===== config.mk =====
export PLATFORM = ihp-sg13g2
export DESIGN_NAME = mem_arbiter
export DESIGN_NICKNAME = d
export VERILOG_FILES = /design/src/rtl/mem_arbiter.sv
export SDC_FILE = /design/constraint.sdc
export NUM_CORES = 1
export LEC_CHECK = 0
export ABC_AREA = 1
export BUFFER_PORTS_ARGS = -buffer_cell sg13g2_buf_2
export CAP_MARGIN = 5
export CORE_MARGIN = 17
export CORE_UTILIZATION = 45
export CTS_CLUSTER_SIZE = 8
export DETAILED_ROUTE_END_ITERATION = 8
export PLACE_DENSITY_LB_ADDON = 0.3
export SETUP_SLACK_MARGIN = 0.2
export SYNTH_ARGS = -nofsm -noshare
export SYNTH_HDL_FRONTEND = slang
export SYNTH_SLANG_ARGS = --single-unit

===== constraint.sdc =====
create_clock -name CLK -period 1.6 [get_ports CLK]
set_input_delay 0.08 -clock CLK [delete_from_list [all_inputs] [get_ports CLK]]
set_output_delay 0.08 -clock CLK [all_outputs]
set_load 0.02 [all_outputs]

===== src/rtl/mem_arbiter.sv =====
// mem_arbiter: single-port RAM arbiter between instruction fetch and data
// memory. Data requests win over fetch; a granted access runs until the RAM
// reports ACCESS (one-cycle iHit/dHit strobe follows), ERROR, or the requester
// withdraws. The RAM port is driven combinationally from the grant state so
// that it tracks the live requester inputs and drops immediately on RST.
// Optional feature: define MEMARB_TIMEOUT_EN to enable the watchdog that
// abandons an access after TIMEOUT cycles and raises the sticky memerr flag.
module mem_arbiter #(
  parameter int TIMEOUT = 64
) (
  input  logic        CLK,
  input  logic        RST,
  input  logic        iREN,
  input  logic [31:0] iaddr,
  input  logic        dREN,
  input  logic        dWEN,
  input  logic [31:0] daddr,
  input  logic [31:0] dstore,
  input  logic [1:0]  ramstate,
  input  logic [31:0] ramload,
  output logic        ramREN,
  output logic        ramWEN,
  output logic [31:0] ramaddr,
  output logic [31:0] ramstore,
  output logic        iHit,
  output logic        dHit,
  output logic [31:0] iload,
  output logic [31:0] dload,
  output logic        memerr
);

  typedef enum logic [1:0] {
    ST_IDLE  = 2'd0,
    ST_DATA  = 2'd1,
    ST_INSTR = 2'd2,
    ST_DONE  = 2'd3
  } state_e;

  localparam logic [1:0] RAM_ACCESS = 2'd2;
  localparam logic [1:0] RAM_ERROR  = 2'd3;

  state_e      state_q, state_d;
  logic        ihit_q, ihit_d;
  logic        dhit_q, dhit_d;
  logic [31:0] iload_q, iload_d;
  logic [31:0] dload_q, dload_d;
  logic        dreq_s;
  logic        timeout_s;

  assign dreq_s = dREN | dWEN;

`ifdef MEMARB_TIMEOUT_EN
  localparam int CNT_W = ($clog2(TIMEOUT) > 8) ? $clog2(TIMEOUT) : 8;

  logic [CNT_W-1:0] cnt_q;
  logic             memerr_q;
  logic             busy_s;
  logic             to_fire_s;

  assign busy_s    = (state_q == ST_DATA) || (state_q == ST_INSTR);
  assign timeout_s = busy_s && (cnt_q == CNT_W'(TIMEOUT - 1));
  // A genuine timeout: requester still asking, RAM neither done nor failed.
  assign to_fire_s = timeout_s && (ramstate != RAM_ACCESS) && (ramstate != RAM_ERROR) &&
                     (((state_q == ST_DATA) && dreq_s) || ((state_q == ST_INSTR) && iREN));

  // Watchdog: count cycles spent waiting on the RAM; memerr sticks until reset.
  always_ff @(posedge CLK or posedge RST) begin
    if (RST) begin
      cnt_q    <= '0;
      memerr_q <= 1'b0;
    end else begin
      if (busy_s) begin
        cnt_q <= cnt_q + CNT_W'(1'b1);
      end else begin
        cnt_q <= '0;
      end
      if (to_fire_s) begin
        memerr_q <= 1'b1;
      end
    end
  end

  assign memerr = memerr_q;
`else
  // Watchdog absent: accesses wait indefinitely for the RAM.
  assign timeout_s = 1'b0 & (TIMEOUT > 0);
  assign memerr    = 1'b0;
`endif

  // State, hit strobes and returned data registers.
  always_ff @(posedge CLK or posedge RST) begin
    if (RST) begin
      state_q <= ST_IDLE;
      ihit_q  <= 1'b0;
      dhit_q  <= 1'b0;
      iload_q <= 32'h0000_0000;
      dload_q <= 32'h0000_0000;
    end else begin
      state_q <= state_d;
      ihit_q  <= ihit_d;
      dhit_q  <= dhit_d;
      iload_q <= iload_d;
      dload_q <= dload_d;
    end
  end

  // Arbitration and access progress; a dropped request is checked first since
  // the RAM port is then no longer enabled.
  always_comb begin
    state_d = state_q;
    ihit_d  = 1'b0;
    dhit_d  = 1'b0;
    iload_d = iload_q;
    dload_d = dload_q;
    case (state_q)
      ST_IDLE: begin
        if (dreq_s) begin
          state_d = ST_DATA;
        end else if (iREN) begin
          state_d = ST_INSTR;
        end else begin
          state_d = ST_IDLE;
        end
      end
      ST_DATA: begin
        if (!dreq_s) begin
          state_d = ST_IDLE;
        end else if (ramstate == RAM_ACCESS) begin
          if (dREN) begin
            dload_d = ramload;
          end else begin
            dload_d = dload_q;
          end
          dhit_d  = 1'b1;
          state_d = ST_DONE;
        end else if ((ramstate == RAM_ERROR) || timeout_s) begin
          state_d = ST_IDLE;
        end else begin
          state_d = ST_DATA;
        end
      end
      ST_INSTR: begin
        if (!iREN) begin
          state_d = ST_IDLE;
        end else if (ramstate == RAM_ACCESS) begin
          iload_d = ramload;
          ihit_d  = 1'b1;
          state_d = ST_DONE;
        end else if ((ramstate == RAM_ERROR) || timeout_s) begin
          state_d = ST_IDLE;
        end else begin
          state_d = ST_INSTR;
        end
      end
      ST_DONE: begin
        state_d = ST_IDLE;
      end
      default: begin
        state_d = ST_IDLE;
      end
    endcase
  end

  // RAM port follows the live inputs of whichever side holds the grant.
  always_comb begin
    ramREN   = 1'b0;
    ramWEN   = 1'b0;
    ramaddr  = 32'h0000_0000;
    ramstore = 32'h0000_0000;
    case (state_q)
      ST_DATA: begin
        ramREN   = dREN;
        ramWEN   = dWEN;
        ramaddr  = daddr;
        ramstore = dstore;
      end
      ST_INSTR: begin
        ramREN   = 1'b1;
        ramWEN   = 1'b0;
        ramaddr  = iaddr;
        ramstore = 32'h0000_0000;
      end
      default: begin
        ramREN   = 1'b0;
        ramWEN   = 1'b0;
        ramaddr  = 32'h0000_0000;
        ramstore = 32'h0000_0000;
      end
    endcase
  end

  assign iHit  = ihit_q;
  assign dHit  = dhit_q;
  assign iload = iload_q;
  assign dload = dload_q;

endmodule


### Word level (Yosys, flattened, before mapping)

Index checks and enable logic that the tools add are counted.

| word-level totals | value |
|---|---|
| register bits after elaboration | 68 |
| input bits | 135 |
| output and inout bits | 133 |
| logic and storage cells | 32 |

| cells by class | value |
|---|---|
| eq/ne operators | 5 |
| multiplexer cells | 18 |
| bitwise operators | 1 |
| reductions and logical operators | 3 |

Operators with widths:

| cell | number |
|---|---|
| $pmux W32 S2 | 1 |
| $mux W32 | 1 |
| $mux W2 | 7 |
| $eq A2 B2 Y1 const B | 4 |
| $pmux W2 S4 | 1 |
| $mux W1 | 7 |
| $reduce_and A4 Y1 | 1 |
| $reduce_and A3 Y1 | 1 |
| $eq A2 B1 Y1 const B | 1 |
| $logic_not A2 Y1 | 1 |
| $pmux W1 S2 | 1 |
| $or A1 B1 Y1 | 1 |

### Logic depth before layout (Yosys ltp)

Gate-level depths: netlist of run 1.

| depth | value |
|---|---|
| depth after elaboration | 5 |
| depth in mapped cells | 8 |
| mapped depth without buffers | 5 |

### Least setup slack after synthesis of run 1

No wires, ideal clock.

| path | value |
|---|---|
| path kind | reg-to-output |
| start point | register state_q[1] |
| end point | output port ramaddr[14] |
| arrival | 0.774 ns |
| data required time | 1.520 ns |
| slack | 0.746 ns |
| stages on the path, launching flop included | 6 |
| path buffers | 2 |
| cells stage by stage | dfrbpq_1 -> inv_2 -> nand2_1 -> buf_2 -> buf_1 -> o21ai_1 |

| on the way | value |
|---|---|
| word-level cells in the longest chain between the ends | 2 |
| elaborated cells between the ends (all ways) | 3 |
| classes of those cells | 2 x eq/ne; 1 x mux |

RTL lines:

| item | line | RTL |
|---|---|---|
| start: declaration | 42 | `state_e state_q, state_d;` |
| start signal: assignment | 99 | `state_q <= state_d;` |
| $eq A2 B2 Y1 / $eq A2 B1 Y1 (equally long branches) | 170 | `case (state_q)` |
| $pmux W32 S2 * | 170 |  |
| end: declaration | 23 | `output logic [31:0] ramaddr,` |

Mark *: on every way between the ends. The rest lies on a longest branch, timed or not.

### Worst setup path in the final report of run 1

| path | value |
|---|---|
| start point | register state_q[1] |
| end point | output port ramaddr[5] |

Same word-level chain as after synthesis.

==> results_dict.tcl, run 1 <==
set metrics [dict create \
    status "finished with violations" \
    failed_checks "max-fanout violations" \
    insertion_delay_ns 0.33 \
    hold_class "in -> reg" \
    vdd_ir_drop_max_v 0.01261 \
    wl_microns 21860 \
    numClockSinks 68 \
    slew_viol_final 0 \
    wl_per_cell_microns 24.95 \
    crit_chain "inv_2 > nor2_2 > buf_1 > nand2_1 > o21ai_1 > buf_2" \
    regArea_sq_um 3335 \
    h-tree-depth 4 \
    syn_avg_cell_area_sq_um 13.44 \
    antenna_found_initial 0 \
    drc_errors 0 \
    synth_seq_area_share_pct 48.52 \
    fin_setup_tns_ns 0 \
    synth_ff_type "dfrbpq_1" \
    power.density_nw_per_um2 581.4 \
    yosys_warnings 1 \
    clk_path_buf_depth 2 \
    leakagePower_nw 354.9 \
    coreArea_sq_um 14860 \
    yosys.area.top_type "dfrbpq_1" \
    r2r-start "state_q[1]$_DFF_PP0_" \
    final.fill_count 734 \
    hold_path_startpoint "dWEN" \
    grt_overflow 0 \
    multi_input_area_sq_um 2622 \
    grt_pass1_wl_microns 33360 \
    netlist.area_leader.share_pct 48.52 \
    vias_per_cell 5.126 \
    syn_inst 511 \
    antenna_left 0 \
    drtIter0Drc 311 \
    rows 32 \
    startpoint_type "flip-flop" \
    worst_ep_required_time_ns 1.52 \
    synthTopCellsByArea "dfrbpq_1, nor2b_1, nor3_1" \
    grt_usage_pct 12.07 \
    crit_path_max_fanout 8 \
    path_buf_inv 3 \
    grt_pass1_vias 4644 \
    cts_tree "done" \
    finClkSkew_ns 0.001804 \
    die_w_microns 157.5 \
    dp_hpwl_microns 17770 \
    dieHeight_microns 157.5 \
    synth_common_cells "inv_1, nor2b_1, dfrbpq_1, nor2_1, nor3_1" \
    clock.fmax_ghz 0.7642 \
    final.min_clock_period_ns 1.309 \
    max_cap_viol_count 0 \
    synth.most_common_cell "inv_1" \
    cp_top_family "buffers and inverters" \
    start_util_pct 46.19 \
    cpPeakStageDelay_ns 0.21 \
    io_pins 268 \
    synth_fp_nets 646 \
    first_pass_iters 4 \
    rsz0062_at_grt "no" \
    max_slew.worst_pin.slew_ns 0.2340 \
    synth_cell_types 17 \
    cp-end-kind "output port" \
    final_nets 1001 \
    hold_violations 0 \
    ys_ff_latch 68 \
    startpoint "state_q[1]$_DFF_PP0_" \
    io_buffers 266 \
    arrival_ns 1.23 \
    clk_pin_slew_worst_paths_ns 0.03 \
    vias 4490 \
    antenna_cells 0 \
    relSlewSlack_pct 90.67 \
    grt_max_degree 17 \
    area_growth_pct 52.93 \
    cts_buffers 17 \
    finalCritPeriodShare_pct 81.78 \
    setup_viol 0 \
    drv_fanout 1 \
    drive_above_1_share_pct 34.93 \
    routabilityCongestion 0.6871 \
    path_class "reg -> out" \
    synth_area_sq_um 6866 \
    fin_util_pct 70.64 \
    taps 0 \
    root_buffer "buf_4" \
    slowest_stage "dfrbpq_2" \
    dieArea_sq_um 24810 \
]
## timing repair
item	in CTS	in global routing
setup endpoints to repair	27	45
hold buffers	35	1
setup buffers	0	8
gates resized for setup	4	11
hold endpoints to repair	68	1
gates cloned	0	0
pin swaps	0	3
## per-layer routing
metal / part of all wire (%) / up-vias / wire, microns / GRT usage, %
Metal1: - / 2304 / - / -
Metal2: 55 / 2072 / 11920 / 31.07
Metal3: 43 / 112 / 9358 / 18.60
Metal4: 2.5 / 2 / 542 / 0
Metal5: 0.16 / - / 35 / 0
## cell type report
cell class	count	area share [%]
tie	1	0.06912
clock inverter	12	0.6221
inverter	102	5.340
timing repair buffer	368	33.51
multi-input combinational	308	24.97
sequential	68	31.76
clock buffer	17	3.733
## layout by cell type, fill, tap and decap left out
cell,Yosys,final
o21ai_1,33,33
dlygate4sd3_1,0,36
nor2_1,68,68
nand2_1,35,34
buf_2,3,278
buf_4,2,1
tielo,1,1
nor2b_1,97,97
nor2_2,2,2
nand2_2,0,1
dfrbpq_1,68,66
inv_1,100,111
buf_1,21,53
nand3_1,5,5
dfrbpq_2,0,2
nand2b_1,2,2
nor3_1,64,64
nor2b_2,2,2
buf_8,6,17
inv_2,2,3
## power by group
part / internal, mW / switching (mW)
logic: 0.827 / 1.04
clock network: 0.775 / 0.491
registers: 2.81 / 0.160
## worst paths after layout
path                       cells past startpoint                    end  slack [ns]
hold / removal                                 4   state_q[1]$_DFF_PP0_        0.03
max in group asynchronous                      5  iload[13]$_DFFE_PP0P_        0.68
setup / recovery                               6             ramaddr[5]        0.29
hold reg to reg                                3  dload[21]$_DFFE_PP0P_        0.36
setup reg to reg                               8  dload[22]$_DFFE_PP0P_        0.37
min in group asynchronous                      3  iload[24]$_DFFE_PP0P_        0.39
## through the flow
| stage | hold WS [ns] | total power [mW] | worst slack (ns) | cells | cell area (sq um) |
|---|---|---|---|---|---|
| after detailed placement | 0.2886 | 4.772 | 0.2598 | 803 | 9355 |
| after global placement | 0.2879 | 4.716 | 0.4556 | 803 | 9355 |
| after floorplan | 0.2110 | 3.936 | 0.7227 | 511 | 6868 |
| after global routing | 0.04888 | 6.410 | 0.2092 | 876 | 10500 |
| after CTS | 0.005522 | 6.104 | 0.1802 | 867 | 10390 |
| final | 0.03493 | 6.104 | 0.2914 | 876 | 10500 |
## tightest hold or removal path, cell delays in order
cell and delay [ns]:
buf_2 0.06, nor2_1 0.06, nand3_1 0.05, nand3_1 0.08
## registers in the layout, indices dropped and copies added, names as in the netlist
signal,cells
state_q,2
iHit,1
dHit,1
iload,32
dload,32
## cell families (layout without fill, tap and decap cells)
family	Yosys count	after routing	share of synthesized area, %
buffers and inverters	134	499	13.24
other	1	1	0.1057
and+or+nand+nor	275	275	33.77
AOI/OAI and AO/OA	33	33	4.360
DFF	68	68	48.52
Note: power is estimated with default switching activity, not from simulation.
==> run 2: changes to the inputs <==
--- a/config.mk
+++ b/config.mk
@@ -9,7 +9,7 @@
 export BUFFER_PORTS_ARGS = -buffer_cell sg13g2_buf_2
 export CAP_MARGIN = 5
 export CORE_MARGIN = 17
-export CORE_UTILIZATION = 45
+export CORE_UTILIZATION = 41
 export CTS_CLUSTER_SIZE = 8
 export DETAILED_ROUTE_END_ITERATION = 8
 export PLACE_DENSITY_LB_ADDON = 0.3
==> constraint.sdc (replaced) <==
create_clock -name CLK -period 1.1 [get_ports CLK]
set_input_delay 0.055 -clock CLK [delete_from_list [all_inputs] [get_ports CLK]]
set_output_delay 0.055 -clock CLK [all_outputs]
set_load 0.02 [all_outputs]
==> results_dict.tcl, run 2 (synthesis results as in run 1) <==
set metrics [dict create \
    path_class "reg -> out" \
    placed_area_sq_um 9477 \
    insertion_delay_ns 0.33 \
    relSlewSlack_pct 89.99 \
    numClockSinks 68 \
    drv_fanout 1 \
    cp-end-kind "output port" \
    dieArea_sq_um 26700 \
    finClkSkew_ns 0.002332 \
    cpPeakStageDelay_ns 0.19 \
    layout_setup_ws_ns -0.05234 \
    leakagePower_nw 374.4 \
    fin_setup_tns_ns -0.6413 \
    grt_usage_pct 11.98 \
    drive_above_1_share_pct 54.18 \
    grt_pass1_vias 4737 \
    failed_checks "max-fanout violations, negative setup slack" \
    cp_common_cell "buf_8" \
    first_pass_iters 5 \
    start_util_pct 42.63 \
    fin_area_sq_um 12610 \
    h-tree-depth 4 \
    wl_per_cell_microns 29.00 \
    clock.fmax_ghz 0.8678 \
    root_buffer "buf_4" \
    startpoint_type "flip-flop" \
    antenna_found_initial 0 \
    coreArea_sq_um 16110 \
    cp_top_family "buffers and inverters" \
    dp_cells 809 \
    hold_violations 0 \
    power.density_nw_per_um2 773.1 \
    worst_ep_required_time_ns 1.04 \
    layout.cells.non_filler 897 \
    cts_buffers 17 \
    vias 4870 \
    area_growth_pct 83.67 \
    status "finished with violations" \
    io_buffers 266 \
    clk_path_buf_depth 2 \
    drc_errors 0 \
    die_w_microns 163.4 \
    taps 0 \
    dp_hpwl_microns 18160 \
    rsz0062_at_grt "yes" \
    finalCritPeriodShare_pct 104.8 \
    vdd_ir_drop_max_v 0.01441 \
    routabilityCongestion 0.6979 \
    setup_viol 45 \
    grt_pass1_wl_microns 35260 \
    rows 33 \
    final_nets 1022 \
    dieHeight_microns 163.4 \
    vias_per_cell 5.429 \
    crit_path_max_fanout 6 \
    io_pins 268 \
    layout_commonest_cell "buf_2" \
    antenna_cells 0 \
    wl_microns 26010 \
    final.fill_count 603 \
    clk_pin_slew_worst_paths_ns 0.03 \
    crit_chain "inv_4 > nand2_2 > buf_8 > buf_8 > o21ai_1 > buf_2" \
    mostFrequentLayoutCells "buf_2, inv_1, dfrbpq_1" \
    slew_viol_final 0 \
    path_buf_inv 4 \
    grt_overflow 0 \
    max_cap_viol_count 0 \
    max_slew.worst_pin.slew_ns 0.2509 \
    arrival_ns 1.10 \
    cts_tree "done" \
    drtIter0Drc 380 \
    grt_max_degree 17 \
    slowest_stage "dfrbpq_2" \
    antenna_left 0 \
    hold_class "in -> reg" \
    final.min_clock_period_ns 1.152 \
]
[run 2: cell types whose count changed in the layout (fill, tap and decap cells not counted), moves of 7 or more]
cell,before,now
nor2b_1,97,34
nor2b_2,2,65
buf_8,17,59
nor3_1,64,30
nor3_2,0,34
buf_1,53,26
nor2_1,68,43
nor2_2,2,27
buf_2,278,259
buf_16,0,17
buf_4,1,10
nand2_1,34,27
nand2_2,1,8
[run 2: cell type report]
type	instances	area, sq um	share of cell area (%)
Timing Repair Buffer	389	5026	39.86
Clock buffer	17	391.9	3.108
Tie cell	1	7.258	0.05755
Sequential cell	68	3335	26.45
Inverter	102	566.1	4.489
Clock inverter	12	65.32	0.5180
Multi-Input combinational cell	308	3219	25.53
[run 2: metal layers]
layer,vias up,global-route usage [%],routed length [microns]
Metal1,2349,-,-
Metal2,2305,32.06,14470
Metal3,214,16.57,9731
Metal4,2,1.076,1774
Metal5,-,0.06736,34
[run 2: worst min-delay path: stages]
cell and delay, ns:
buf_2 0.07, nand2_1 0.05, o21ai_1 0.06, nand2b_1 0.04
[run 2: metrics by stage]
step | util (%) | hold WS (ns) | total power, mW | worst slack [ns]
detailed placement | 58.84 | 0.2651 | 6.958 | 0.07702
global route | 78.29 | 0.005910 | 10.17 | -0.1250
CTS | 71.95 | 0.004336 | 9.285 | -0.02184
floorplan | - | 0.1860 | 5.726 | 0.2477
finish | 78.29 | 0.01001 | 9.749 | -0.05234
global placement | 58.84 | 0.2618 | 6.893 | 0.1669
[run 2: final timing paths]
kind / from / endpoint / slack [ns] / depth (start not counted)
max reg2reg: state_q[0]$_DFF_PP0_ / iload[26]$_DFFE_PP0P_ / -0.02 / 9
min in group asynchronous: RST / iload[17]$_DFFE_PP0P_ / 0.02 / 2
max in group asynchronous: RST / iload[8]$_DFFE_PP0P_ / 0.63 / 4
max: state_q[1]$_DFF_PP0_ / ramaddr[12] / -0.05 / 6
min reg2reg: dload[27]$_DFFE_PP0P_ / dload[27]$_DFFE_PP0P_ / 0.36 / 3
min: ramstate[0] / state_q[0]$_DFF_PP0_ / 0.01 / 4
[run 2: timing repair]
action / in CTS / in global routing
hold buffers: 35 / 0
pin swaps: 5 / 23
resized for setup: 129 / 139
hold endpoints to repair: 67 / 0
setup buffers: 19 / 5
setup endpoints to repair: 130 / 133
[run 2: report_power, final]
part	switching [mW]	internal (mW)
registers	0.229	4.08
clock network	0.716	1.13
logic	1.76	1.83
total	2.70	7.05
==> run 3: changes to the inputs <==
--- a/config.mk
+++ b/config.mk
@@ -13,6 +13,7 @@
 export CTS_CLUSTER_SIZE = 8
 export DETAILED_ROUTE_END_ITERATION = 8
 export PLACE_DENSITY_LB_ADDON = 0.3
+export RECOVER_POWER = 100
 export SETUP_SLACK_MARGIN = 0.2
 export SYNTH_ARGS = -nofsm -noshare
 export SYNTH_HDL_FRONTEND = slang
==> results_dict.tcl, run 3 (synthesis results as in run 1) <==
set metrics [dict create \
    dieHeight_microns 163.4 \
    mostFrequentLayoutCells "buf_2, inv_1, buf_1" \
    start_util_pct 42.63 \
    clock.fmax_ghz 0.8580 \
    cp-end-kind "flip-flop" \
    internal-power_mw 6.879 \
    relSlewSlack_pct 90.06 \
    fin_setup_tns_ns -0.9236 \
    p_switching_mw 2.675 \
    insertion_delay_ns 0.33 \
    hold_class "in -> reg" \
    path_class "reg -> reg" \
    clk_pin_slew_worst_paths_ns 0.03 \
    dp_hpwl_microns 18160 \
    wl_microns 25880 \
    max_slew.worst_pin.slew_ns 0.2491 \
    first_pass_iters 4 \
    p_sw_share_pct 28.00 \
    grt_pass1_wl_microns 35260 \
    finClkSkew_ns 0.002871 \
    failed_checks "max-fanout violations, negative setup slack" \
    drc_errors 0 \
    vias_per_cell 5.441 \
    power.density_nw_per_um2 772.0 \
    io_pins 268 \
    crit_chain "buf_1 > buf_2 > inv_2 > nand3_1 > nor2b_1 > buf_4 > buf_16 > nor2b_1 > nor2_1" \
    grt_usage_pct 11.98 \
    combinationalPowerShare_pct 35.7 \
    cts_tree "done" \
    drive_above_1_share_pct 45.71 \
    antenna_cells 0 \
    slew_viol_final 0 \
    coreArea_sq_um 16110 \
    fin_util_pct 76.84 \
    grt_overflow 0 \
    cts_buffers 17 \
    worst_ep_required_time_ns 1.30 \
    grt_max_degree 17 \
    cp_common_cell "nor2b_1" \
    area_growth_pct 80.26 \
    rows 33 \
    cpPeakStageDelay_ns 0.20 \
    leakagePower_nw 375.7 \
    antenna_left 0 \
    hold_violations 0 \
    final.min_clock_period_ns 1.166 \
    max_cap_viol_count 0 \
    finalCritPeriodShare_pct 106.0 \
    h-tree-depth 4 \
    root_buffer "buf_4" \
    status "finished with violations" \
    crit_path_max_fanout 7 \
    clkPwrFrac_pct 19.2 \
    fin_area_sq_um 12380 \
    taps 0 \
    arrival_ns 1.37 \
    io_buffers 266 \
    vias 4881 \
    final.fill_count 659 \
    wl_per_cell_microns 28.85 \
    grt_pass1_vias 4737 \
    layout_setup_ws_ns -0.06555 \
    vdd_ir_drop_max_v 0.01000 \
    drtIter0Drc 350 \
    clk_path_buf_depth 2 \
    routabilityCongestion 0.6979 \
    slowest_stage "dfrbpq_2" \
    die_w_microns 163.4 \
    final_nets 1022 \
    dieArea_sq_um 26700 \
    placed_area_sq_um 9477 \
    antenna_found_initial 0 \
    layout_commonest_cell "buf_2" \
    startpoint_type "flip-flop" \
    setup_viol 47 \
    numClockSinks 68 \
    drv_fanout 1 \
    power_frac_seq_pct 45.0 \
    rsz0062_at_grt "yes" \
]
## run 3: area by class of cell
type / instances / area, sq um / share of cell area, %
Multi-Input combinational cell: 308 / 3204 / 25.89
Sequential cell: 68 / 3335 / 26.95
Clock buffer: 17 / 391.9 / 3.167
Inverter: 102 / 564.3 / 4.559
Clock inverter: 12 / 65.32 / 0.5278
Timing Repair Buffer: 389 / 4808 / 38.85
Tie cell: 1 / 7.258 / 0.05864
## run 3: final timing paths
path                       depth (start not counted)                     to             startpoint  slack [ns]
setup / recovery                                   9  iload[20]$_DFFE_PP0P_   state_q[0]$_DFF_PP0_       -0.07
hold / removal                                     4   state_q[0]$_DFF_PP0_            ramstate[0]        0.01
setup reg to reg                                   9  iload[20]$_DFFE_PP0P_   state_q[0]$_DFF_PP0_       -0.07
hold reg to reg                                    3  dload[27]$_DFFE_PP0P_  dload[27]$_DFFE_PP0P_        0.35
max in group asynchronous                          4  iload[23]$_DFFE_PP0P_                    RST        0.45
min in group asynchronous                          2  iload[17]$_DFFE_PP0P_                    RST        0.11
## run 3: stage by stage
step / setup WS (ns) / hold WS (ns) / instances / power (mW)
finish: -0.06555 / 0.01362 / 897 / 9.554
detailed placement: 0.07702 / 0.2651 / 809 / 6.958
CTS: -0.02184 / 0.004336 / 892 / 9.285
global route: -0.1250 / 0.03725 / 897 / 9.989
floorplan: 0.2477 / 0.1860 / 511 / 5.726
global placement: 0.1669 / 0.2618 / 809 / 6.893
## run 3: power by group through the flow
stage | clock network [mW] | logic [mW] | registers, mW
after floorplan | 0 | 1.06 | 4.67
after global placement | 0 | 2.57 | 4.32
after detailed placement | 0 | 2.63 | 4.33
after CTS | 1.86 | 3.11 | 4.31
after global routing | 1.97 | 3.65 | 4.36
final | 1.84 | 3.41 | 4.30
## run 3: timing repair
item,in CTS,in global routing
gates cloned,0,0
setup buffers,19,5
hold endpoints to repair,67,0
resized for setup,129,139
hold buffers,35,0
pin swaps,5,23
setup endpoints to repair,130,133
## run 3: worst max-delay path, delay by kind of cell, from the launching register on
family                 cells  cell delay (ns)
buffers and inverters      5             0.46
flip-flops                 1             0.20
AND/OR/NAND/NOR            4             0.38
## run 3: metal layers
metal | routed length, microns | up-vias | part of all wire, % | track usage, %
Metal1 | - | 2354 | - | -
Metal2 | 14270 | 2318 | 55 | 32.06
Metal3 | 9727 | 207 | 38 | 16.57
Metal4 | 1854 | 2 | 7.2 | 1.076
Metal5 | 34 | - | 0.13 | 0.06736
